### src/rtl/alu_pkg.sv
// alu_pkg: shared constants and FSM state type for the ALU arbiter
package alu_pkg;
    localparam int ALU_OPC_W  = 3;
    localparam int DATA_W_DEF = 32;
    localparam int TAG_W_DEF  = 4;
    typedef enum logic [1:0] {IDLE, ISSUE, WAIT, RESP} state_t;
endpackage

### src/rtl/alu_arbiter_rr_arb2.sv
// rr_arb2: two-way priority-pointer arbiter producing a one-hot grant
module rr_arb2 (
    input  logic [1:0] valid,
    input  logic       prio,
    output logic [1:0] grant
);
    // favour the requester the pointer names, fall back to the other one
    always_comb
        grant = valid[prio] ? (prio ? 2'b10 : 2'b01) : valid[~prio] ? (prio ? 2'b01 : 2'b10) : 2'b00;
endmodule

### src/rtl/alu_arbiter.sv
// alu_arbiter: round-robin sequencer sharing one registered ALU between two requesters
module alu_arbiter import alu_pkg::*; #(
    parameter int DATA_W  = DATA_W_DEF,
    parameter int TAG_W   = TAG_W_DEF,
    parameter int ALU_LAT = 1
) (
    input  logic                   clk,
    input  logic                   rst,
    input  logic [1:0]             req_valid,
    output logic [1:0]             req_ready,
    input  logic [2*DATA_W-1:0]    req_op1,
    input  logic [2*DATA_W-1:0]    req_op2,
    input  logic [2*ALU_OPC_W-1:0] req_opcode,
    input  logic [2*TAG_W-1:0]     req_tag,
    output logic [1:0]             rsp_valid,
    input  logic [1:0]             rsp_ready,
    output logic [DATA_W:0]        rsp_result,
    output logic                   rsp_overflow,
    output logic [TAG_W-1:0]       rsp_tag,
    output logic [DATA_W-1:0]      alu_operand1,
    output logic [DATA_W-1:0]      alu_operand2,
    output logic [ALU_OPC_W-1:0]   alu_opcode,
    output logic                   alu_en,
    input  logic [DATA_W:0]        alu_result,
    input  logic                   alu_overflow
);
    localparam int CNT_W = $clog2(ALU_LAT + 1);

    state_t           state;
    logic             prio;
    logic             gnt;
    logic [CNT_W-1:0] cnt;
    logic [1:0]       grant;

    rr_arb2 u_arb (.valid(req_valid), .prio(prio), .grant(grant));

    // only an idle, out-of-reset arbiter offers its grant
    always_comb req_ready = (state == IDLE && rst) ? grant : 2'b00;

    // sequencer: accept, pulse the ALU, wait out its latency, hold the response
    always_ff @(posedge clk or negedge rst) begin
        if (!rst) begin
            state        <= IDLE;
            prio         <= 1'b0;
            gnt          <= 1'b0;
            cnt          <= '0;
            alu_operand1 <= '0;
            alu_operand2 <= '0;
            alu_opcode   <= '0;
            alu_en       <= 1'b0;
            rsp_valid    <= 2'b00;
            rsp_result   <= '0;
            rsp_overflow <= 1'b0;
            rsp_tag      <= '0;
        end else begin
            case (state)
                IDLE: if (req_ready != 2'b00) begin
                    alu_operand1 <= req_ready[1] ? req_op1[2*DATA_W-1:DATA_W] : req_op1[DATA_W-1:0];
                    alu_operand2 <= req_ready[1] ? req_op2[2*DATA_W-1:DATA_W] : req_op2[DATA_W-1:0];
                    alu_opcode   <= req_ready[1] ? req_opcode[2*ALU_OPC_W-1:ALU_OPC_W] : req_opcode[ALU_OPC_W-1:0];
                    rsp_tag      <= req_ready[1] ? req_tag[2*TAG_W-1:TAG_W] : req_tag[TAG_W-1:0];
                    gnt          <= req_ready[1];
                    alu_en       <= 1'b1;
                    state        <= ISSUE;
                end
                ISSUE: begin
                    alu_en <= 1'b0;
                    cnt    <= CNT_W'(ALU_LAT);
                    state  <= WAIT;
                end
                WAIT: begin
                    cnt <= cnt - CNT_W'(1);
                    if (cnt == CNT_W'(1)) begin
                        rsp_result   <= alu_result;
                        rsp_overflow <= alu_overflow;
                        rsp_valid    <= gnt ? 2'b10 : 2'b01;
                        state        <= RESP;
                    end
                end
                RESP: if (rsp_ready[gnt]) begin
                    rsp_valid <= 2'b00;
                    prio      <= ~gnt;
                    state     <= IDLE;
                end
            endcase
        end
    end
endmodule

### config.mk
export PLATFORM = asap7
export DESIGN_NAME = alu_arbiter
export DESIGN_NICKNAME = d
export VERILOG_FILES = /design/src/rtl/alu_pkg.sv /design/src/rtl/alu_arbiter_rr_arb2.sv /design/src/rtl/alu_arbiter.sv
export SDC_FILE = /design/constraint.sdc
export NUM_CORES = 1
export LEC_CHECK = 0
export BUFFER_PORTS_ARGS = -buffer_cell BUFx4_ASAP7_75t_R
export CAP_MARGIN = 20
export CORE_MARGIN = 1
export CORE_UTILIZATION = 37
export CORNER = BC
export DETAILED_ROUTE_END_ITERATION = 16
export MAX_ROUTING_LAYER = M5
export PLACE_DENSITY = 0.77
export SLEW_MARGIN = 15
export SYNTH_ARGS = -nofsm -noshare
export SYNTH_HDL_FRONTEND = slang
export SYNTH_HIERARCHICAL = 1
export SYNTH_MINIMUM_KEEP_SIZE = 0
export SYNTH_SLANG_ARGS = --single-unit
export TNS_END_PERCENT = 50
### constraint.sdc
# times in ps, capacitances in fF
create_clock -name clk -period 270 [get_ports clk]
set_input_delay 27 -clock clk [delete_from_list [all_inputs] [get_ports clk]]
set_output_delay 27 -clock clk [all_outputs]
set_load 3 [all_outputs]
==> results of run 1 <==
-- layout by cell type (no fill, tap or decap), types with 2 or more instances in the layout --
master,n
AND2x2,4
AO21x1,75
AO22x1,2
AOI21x1,3
AOI22x1,2
BUFx10,16
BUFx12,4
BUFx2,125
BUFx3,8
BUFx4,292
BUFx6f,8
DFFASRHQNx1,113
INVx1,184
INVx4,5
INVx5,3
NAND2x1,73
NOR2x1,4
OA211x2,72
OA21x2,37
OR2x2,2
OR3x1,2
OR4x1,34
TIEHIx1,113
-- state kept, by name (all words and copies together) (netlist names) --
name          flops
alu_operand2     32
alu_opcode        3
alu_en            1
rsp_tag           4
state             2
rsp_overflow      1
alu_operand1     32
cnt               1
gnt               1
rsp_valid         2
prio              1
rsp_result       33
-- repair_timing --
item                       CTS  global route
setup buffers                1             0
hold endpoints to repair    75            49
resized for setup            0             0
hold buffers                74            50
setup endpoints to repair    1             0
-- through the flow --
stage | area (sq um) | hold slack, ps | setup slack, ps | util
finish | 136 | 2.92 | 20.8 | 0.590
floorplan | 91.9 | 10.1 | 87.3 | -
CTS | 133 | 0.336 | 21.5 | 0.574
global placement | 122 | 48.6 | 54.7 | 0.527
global route | 136 | 0.0562 | 12.0 | 0.590
detailed placement | 122 | 48.6 | 55.1 | 0.527
-- power by group through the flow --
stage | combinational, mW | sequential [mW] | clock [mW]
after global routing | 2.39 | 1.28 | 0.816
after global placement | 2.24 | 1.27 | 0
after CTS | 2.29 | 1.26 | 0.796
after floorplan | 1.52 | 1.25 | 0
final | 2.31 | 1.26 | 0.788
after detailed placement | 2.25 | 1.28 | 0
-- critical path: stages, from the launching register on --
cell and delay [ps]:
DFFASRHQNx1 45, INVx1 16, OA21x2 21, AND4x2 29, BUFx6f 17, BUFx4 25
-- kinds of logic after synthesis --
group / Yosys count / synth area share
other: 1 / 0.000503
buffers and inverters: 233 / 0.148
AOI/OAI and AO/OA: 192 / 0.229
and+or+nand+nor: 123 / 0.130
DFF: 113 / 0.493
-- final cells by class --
type,count,area [sq um],share of cell area
Clock buffer,23,4.55,0.0334
Tie cell,113,4.94,0.0362
Sequential cell,113,42.8,0.314
Tap cell,112,3.27,0.0239
Multi-Input combinational cell,315,31.2,0.229
Clock inverter,9,0.816,0.00599
Inverter,185,8.11,0.0594
Timing Repair Buffer,431,40.6,0.298
-- final timing paths --
check / startpoint / end / slack [ps] / cells past startpoint
setup reg to reg: prio / alu_operand1[2] / 48 / 7
setup / recovery: prio / req_ready[1] / 21 / 5
max in group asynchronous: rst / state[1] / 201 / 3
hold reg to reg: rsp_result[11] / rsp_result[11] / 49 / 2
hold / removal: req_op1[50] / alu_operand1[18] / 3 / 4
min in group asynchronous: rst / alu_operand1[30] / 9 / 3
-- per-layer routing --
| layer | share of wire | routed length [um] |
|---|---|---|
| M7 | 0 | 0 |
| M4 | 0.12 | 300 |
| M2 | 0.35 | 890 |
| M3 | 0.46 | 1180 |
| M5 | 0.071 | 181 |
| M6 | 0 | 0 |
==> out/results.tsv, run 1 <==
stage	metric	value	unit
layout	syn_to_final_growth	56.8	%
clocking	cts_tree	done	
global_routing	grt_first_pass_wirelength	3830	um
timing	finalHoldViolations	0	
layout	final_nets	1358	
power	vdd_ir_drop_max	8460	uV
power	clkPwrFrac	0.181	
timing	period_needed	249	ps
run	max_cap_violations	0	
synth	yosys_warnings	33	
power	finalPower	4.36	mW
power	p_int	2.89	mW
clocking	path_clk_slew	12	ps
setup_path	critical_path.max_fanout	13	
setup_path	cp.arrival	222	ps
synth	avgSynthCellArea	0.131	sq um
route	routed_wl	2560	um
layout	n_fill_cell	1143	
power	switching_share	0.336	
synth	synth_most_common_cell	INVx1	
clocking	worst_skew_pair.late_latency	61	ps
timing	period_share	0.923	
synth	netlist_instances	662	
route	detail_route.wl_per_cell	1.96	um
synth	synthFlopType	DFFASRHQNx1	
synth	yosys-top-cells-count	INVx1, DFFASRHQNx1, AO21x1, NAND2x1, OA211x2	
synth	synth-seq-cells	113	
timing	slew_headroom	0.443	
placement	port_buffers	291	
setup_path	worstSetupEndpointType	output pin	
global_routing	grtUsagem4	0.0409	
timing	max_freq	4.01	GHz
setup_path	start_kind	flop	
clocking	numCtsBuffers	17	
floorplanning	rows	56	
floorplanning	start_util	0.376	
global_routing	grt_pass1_vias	7466	
global_routing	grt_use_m2	0.221	
global_routing	gr-max-usage-layer	M2	
power	pwr_density_cell	31900	nW/um^2
global_routing	grt_usage	0.130	
outcome	status	finished clean	
timing	max_slew.worst_pin.slew	178	ps
route	num_vias	7942	
global_routing	grtUsagem3	0.187	
floorplanning	placeableCoreArea	231	sq um
clocking	h-tree-depth	4	
synth	yosys.area.top_type_share	0.493	
layout	final_cells	1301	
placement	dp_cells	1144	
layout	n_antenna_cell	0	
power	power_frac_seq	0.290	
route	drt_iter0_markers	147	
synth	synth-async-reset-ratio	1.00	
global_routing	grt_max_degree	67	
power	p_leak	73.6	nW
setup_path	required	243	ps
timing	skew	3.01	ps
route	ant_nets	0	
floorplanning	ios	292	
timing	grt_setup_unrepaired	false	
floorplanning	die_x	17.3	um
clocking	cts_buffer_depth	2	
synth	syn-cell-area	87.0	sq um
setup_path	timing_worst_setup_path_type	reg2out	
timing	drv_slew	0	
route	viasPerCell	6.10	
power	p_comb_frac	0.529	
route	first_pass_iters	4	
timing	setup_viol_count_final	0	
clocking	clkSinkCount	113	
hold_path	hp-class	in2reg	
placement	gp_congestion	0.592	
synth	synth-seq-area-share	0.493	
placement	post-dp-hpwl	1790	um
route	drc	0	
floorplanning	die_h	17.3	um
synth	netlist_top_cells_area	DFFASRHQNx1, OA211x2, INVx1	
power	switchingPower	1.46	mW
floorplanning	die_area	300	sq um
layout	drive_gt1_frac	0.490	
timing	tns	0	ps
synth	ys_types	23	
clocking	cts_root_buffer	BUFx4	
synth	synth_top_cell_by_area	DFFASRHQNx1	
global_routing	grt_overflow_total	0	
No activity file was read; power rests on OpenSTA's default activity.
==> inputs of run 2 (changes only) <==
- CORE_MARGIN: 1 -> 1.2
==> out/results.tsv, run 2 (synthesis gave the netlist of run 1 again) <==
stage	metric	value	unit
global_routing	grt_pass1_vias	7470	
route	ant_nets	0	
setup_path	regToRegSetupSlack	46	ps
placement	dp_cells	1143	
setup_path	start_kind	flop	
clocking	h-tree-depth	4	
floorplanning	start_util	0.376	
placement	post-dp-hpwl	1820	um
placement	gp_congestion	0.591	
power	vdd_ir_drop_max	7940	uV
timing	grt_setup_unrepaired	false	
route	m4_length	314	um
layout	reg_top3	rsp_result (33), alu_operand1 (32), alu_operand2 (32)	
timing	slew_headroom	0.191	
timing	max_slew.worst_pin.slew	259	ps
floorplanning	placeableCoreArea	231	sq um
outcome	status	finished clean	
layout	design_area	135	sq um
setup_path	cp.arrival	222	ps
clocking	worst_skew_pair.late_latency	60	ps
route	detail_route.wl_per_cell	2.01	um
placement	pre_cts_ws	52.7	ps
layout	top_register	rsp_result	
route	m3_length	1170	um
power	pwr_density_cell	31900	nW/um^2
setup_path	critical_path.max_fanout	14	
layout	drive_gt1_frac	0.484	
setup_path	cpMaxStageDelayCell	DFFASRHQNx1	
timing	setup_viol_count_final	0	
global_routing	grt_usage	0.125	
timing	final.setup.worst_slack	21.5	ps
clocking	clkSinkCount	113	
layout	largest_reg_flops	33	
timing	finalHoldViolations	0	
timing	drv_slew	0	
setup_path	path_cells	INVx1 > OA21x2 > AND4x2 > BUFx6f > BUFx4	
clocking	cts_root_buffer	BUFx4	
route	drt_iter0_markers	143	
clocking	cts_buffer_depth	2	
route	num_vias	8028	
clocking	numCtsBuffers	17	
hold_path	hp-class	in2async	
setup_path	timing_worst_setup_path_type	reg2out	
layout	final_common_cell	BUFx4	
timing	tns	0	ps
floorplanning	die_x	17.7	um
floorplanning	die_area	314	sq um
setup_path	worstSetupEndpointType	output pin	
floorplanning	ios	292	
power	p_leak	72.4	nW
global_routing	grt_max_degree	114	
floorplanning	rows	56	
route	drc	0	
route	wl_m2	884	um
route	first_pass_iters	4	
layout	n_antenna_cell	0	
layout	final_cell_mix	BUFx4, INVx1, DFFASRHQNx1, TIEHIx1, BUFx2	
layout	final_nets	1346	
global_routing	grt_first_pass_wirelength	3910	um
run	max_cap_violations	0	
timing	max_freq	4.02	GHz
setup_path	cpPeakStageDelay	45	ps
clocking	cts_tree	done	
global_routing	grt_overflow_total	0	
route	routed_wl	2600	um
setup_path	required	243	ps
placement	dpl-instance-area	122	sq um
route	top_layer	M5	
layout	final_util	0.586	
layout	final_cells	1289	
route	viasPerCell	6.23	
timing	period_needed	249	ps
power	finalPower	4.31	mW
timing	period_share	0.921	
placement	port_buffers	291	
layout	syn_to_final_growth	55.6	%
timing	whs	3.30	ps
clocking	path_clk_slew	11	ps
timing	skew	3.10	ps
floorplanning	die_h	17.7	um
-- run 2: worst paths after layout --
| kind | from | cells past startpoint | end |
|---|---|---|---|
| setup / recovery | prio | 5 | req_ready[1] |
| hold / removal | rst | 3 | alu_en |
| setup reg to reg | prio | 7 | alu_operand1[14] |
| hold reg to reg | rsp_result[9] | 2 | rsp_result[9] |
| max in group asynchronous | rst | 3 | alu_operand2[19] |
| min in group clk | req_op1[8] | 3 | alu_operand1[8] |
-- run 2: where the power goes --
group / internal, mW / leakage (nW) / switching, mW
sequential: 1.15 / 13.8 / 0.113
clock: 0.445 / 4.71 / 0.314
combinational: 1.24 / 53.9 / 1.05
-- run 2: routing by layer --
layer | GRT usage | vias to the layer above
M7 | - | -
M6 | - | 0
M5 | 0.0558 | 0
M4 | 0.0412 | 202
M3 | 0.175 | 672
M2 | 0.206 | 4156
M1 | - | 2998
-- run 2: what timing repair did --
action / 4_1_cts / 5_1_grt
hold endpoints to repair: 75 / 69
setup buffers: 1 / 0
hold buffers: 73 / 40
endpoints found under the setup margin: 1 / 0
resized for setup: 0 / 0
-- run 2: worst max-delay path, delay by kind of cell (launching register included) --
kind,cells,cell delay (ps)
AO/OA/AOI/OAI,1,22
buffers and inverters,3,59
AND/OR/NAND/NOR,1,29
flip-flops,1,45
-- run 2: cell type report --
| type | instances | area (sq um) |
|---|---|---|
| clock inverter | 12 | 1.36 |
| fill | 1164 | 95.8 |
| sequential | 113 | 42.8 |
| tie | 113 | 4.94 |
| tap | 112 | 3.27 |
| clock buffer | 20 | 4.01 |
| inverter | 185 | 8.11 |
| timing repair buffer | 419 | 39.5 |
| multi-input combinational | 315 | 31.2 |
==> inputs of run 3 (changes only) <==
- CORE_UTILIZATION: 37 -> 35
- MAX_ROUTING_LAYER: M5 -> default
- PLACE_DENSITY: 0.77 -> 0.61
==> out/results.tsv, run 3 (synthesis gave the netlist of run 1 again) <==
stage	metric	value	unit
outcome	status	finished clean	
power	switching_share	0.344	
route	detail_route.wl_per_cell	2.02	um
clocking	cts_buffer_depth	2	
global_routing	grt_max_degree	75	
timing	whs	2.69	ps
placement	gp_congestion	0.520	
floorplanning	die_x	18.2	um
clocking	path_clk_slew	12	ps
timing	drv_slew	0	
setup_path	worstSetupEndpointType	output pin	
setup_path	r2r_end	rsp_tag[1]	
setup_path	start_kind	flop	
floorplanning	placeableCoreArea	242	sq um
power	vdd_ir_drop_max	8750	uV
route	routed_wl	2600	um
route	ant_nets	0	
setup_path	reg2regPathDepth	6	
power	power_frac_seq	0.293	
route	first_pass_iters	3	
timing	skew	2.74	ps
timing	period_share	0.960	
setup_path	cp-endpoint	req_ready[1]	
timing	tns	0	ps
global_routing	grt_pass1_vias	7222	
power	switchingPower	1.48	mW
placement	dp_cells	1146	
setup_path	cpMaxStageDelayCell	DFFASRHQNx1	
placement	post-dp-hpwl	1870	um
global_routing	grt_overflow_total	0	
setup_path	required	243	ps
run	max_cap_violations	0	
floorplanning	start_util	0.360	
hold_path	hp-class	in2reg	
setup_path	cp.arrival	232	ps
setup_path	timing_worst_setup_path_type	reg2out	
setup_path	r2r_start	prio	
timing	max_slew.worst_pin.slew	110	ps
layout	reg_top3	rsp_result (33), alu_operand1 (32), alu_operand2 (32)	
route	viasPerCell	6.07	
clocking	numCtsBuffers	17	
clocking	clkSinkCount	113	
setup_path	cpPeakStageDelay	45	ps
setup_path	path_cells	INVx1 > OA21x2 > AND4x2 > BUFx3 > BUFx4	
layout	largest_reg_flops	33	
power	p_comb_frac	0.535	
power	pwr_density_cell	31700	nW/um^2
timing	slew_headroom	0.657	
clocking	h-tree-depth	4	
hold_path	holdCritStartpoint	req_op2[14]	
clocking	cts_tree	done	
layout	final_common_cell	BUFx4	
setup_path	regToRegSetupSlack	55	ps
power	clkPwrFrac	0.172	
timing	grt_setup_unrepaired	false	
clocking	worst_skew_pair.late_latency	60	ps
placement	port_buffers	291	
timing	setup_viol_count_final	0	
power	p_leak	72.8	nW
layout	drive_gt1_frac	0.484	
global_routing	grt_usage	0.0917	
clocking	cts_root_buffer	BUFx4	
route	num_vias	7819	
route	drc	0	
layout	final_nets	1343	
route	top_layer	M5	
layout	final_cell_mix	BUFx4, INVx1, DFFASRHQNx1, TIEHIx1, BUFx2	
route	m3_length	1120	um
floorplanning	die_h	18.2	um
clocking	post-cts-setup-buffer-count	0	
floorplanning	die_area	330	sq um
floorplanning	ios	292	
route	m4_length	305	um
layout	final_cells	1288	
global_routing	grt_first_pass_wirelength	3830	um
route	drt_iter0_markers	188	
layout	top_register	rsp_result	
route	wl_m2	965	um
layout	n_antenna_cell	0	
layout	syn_to_final_growth	55.8	%
power	p_int	2.82	mW
timing	period_needed	259	ps
timing	finalHoldViolations	0	
timing	max_freq	3.86	GHz
setup_path	startpoint	prio	
setup_path	critical_path.max_fanout	12	
floorplanning	rows	57	
run 3: cell count changes in the layout (fill, tap and decap cells not counted), moves of 2 or more:
cell | previous run | this run
BUFx3 | 10 | 7
INVx3 | 2 | 4
BUFx2 | 113 | 110
BUFx6f | 5 | 7
run 3: how the worst min path moves through the flow:
stage	end	slack (ps)	depth (start not counted)
after floorplan	alu_en	10	0
after global placement	alu_operand2[8]	38	1
after detailed placement	alu_operand2[8]	38	1
after CTS	alu_operand2[20]	0.2	3
after global routing	alu_operand1[2]	0.03	3
final	alu_operand2[14]	3	3
run 3: power groups by stage:
stage / Sequential [mW] / Clock, mW / Combinational [mW]
global placement: 1.27 / 0 / 2.26
detailed placement: 1.27 / 0 / 2.27
global route: 1.27 / 0.772 / 2.40
finish: 1.26 / 0.740 / 2.30
CTS: 1.26 / 0.752 / 2.30
floorplan: 1.25 / 0 / 1.52
run 3: layer usage:
| layer | global-route usage | vias to the layer above |
|---|---|---|
| M1 | - | 2992 |
| M2 | 0.212 | 4095 |
| M3 | 0.161 | 557 |
| M4 | 0.0390 | 175 |
| M5 | 0.0440 | 0 |
| M6 | 0 | 0 |
| M7 | 0 | - |
run 3: worst max-delay path, delay by kind of cell (launching register included):
kind            cells  cell delay [ps]
compound gates      1               22
buf+inv             3               68
simple gates        1               32
flops               1               45
run 3: area by class of cell:
class / instances / area, sq um
fill: 1354 / 106
multi-input combinational: 315 / 31.2
tie: 113 / 4.94
sequential: 113 / 42.8
inverter: 185 / 8.11
timing repair buffer: 416 / 39.8
clock buffer: 19 / 3.78
clock inverter: 13 / 1.41
tap: 114 / 3.32
run 3: through the flow:
stage          utilization  instance area (sq um)  setup slack (ps)  power, mW
2_1_floorplan            -                   91.9              87.3       2.78
6_report             0.560                    135              10.7       4.30
4_1_cts              0.550                    133              9.95       4.31
3_5_place_dp         0.505                    122              61.8       3.54
5_1_grt              0.560                    135              2.87       4.44
3_3_place_gp         0.505                    122              64.0       3.53
run 3: timing repair:
action,CTS,global route
endpoints found under the hold margin,92,34
resized for setup,0,0
hold buffers,76,34
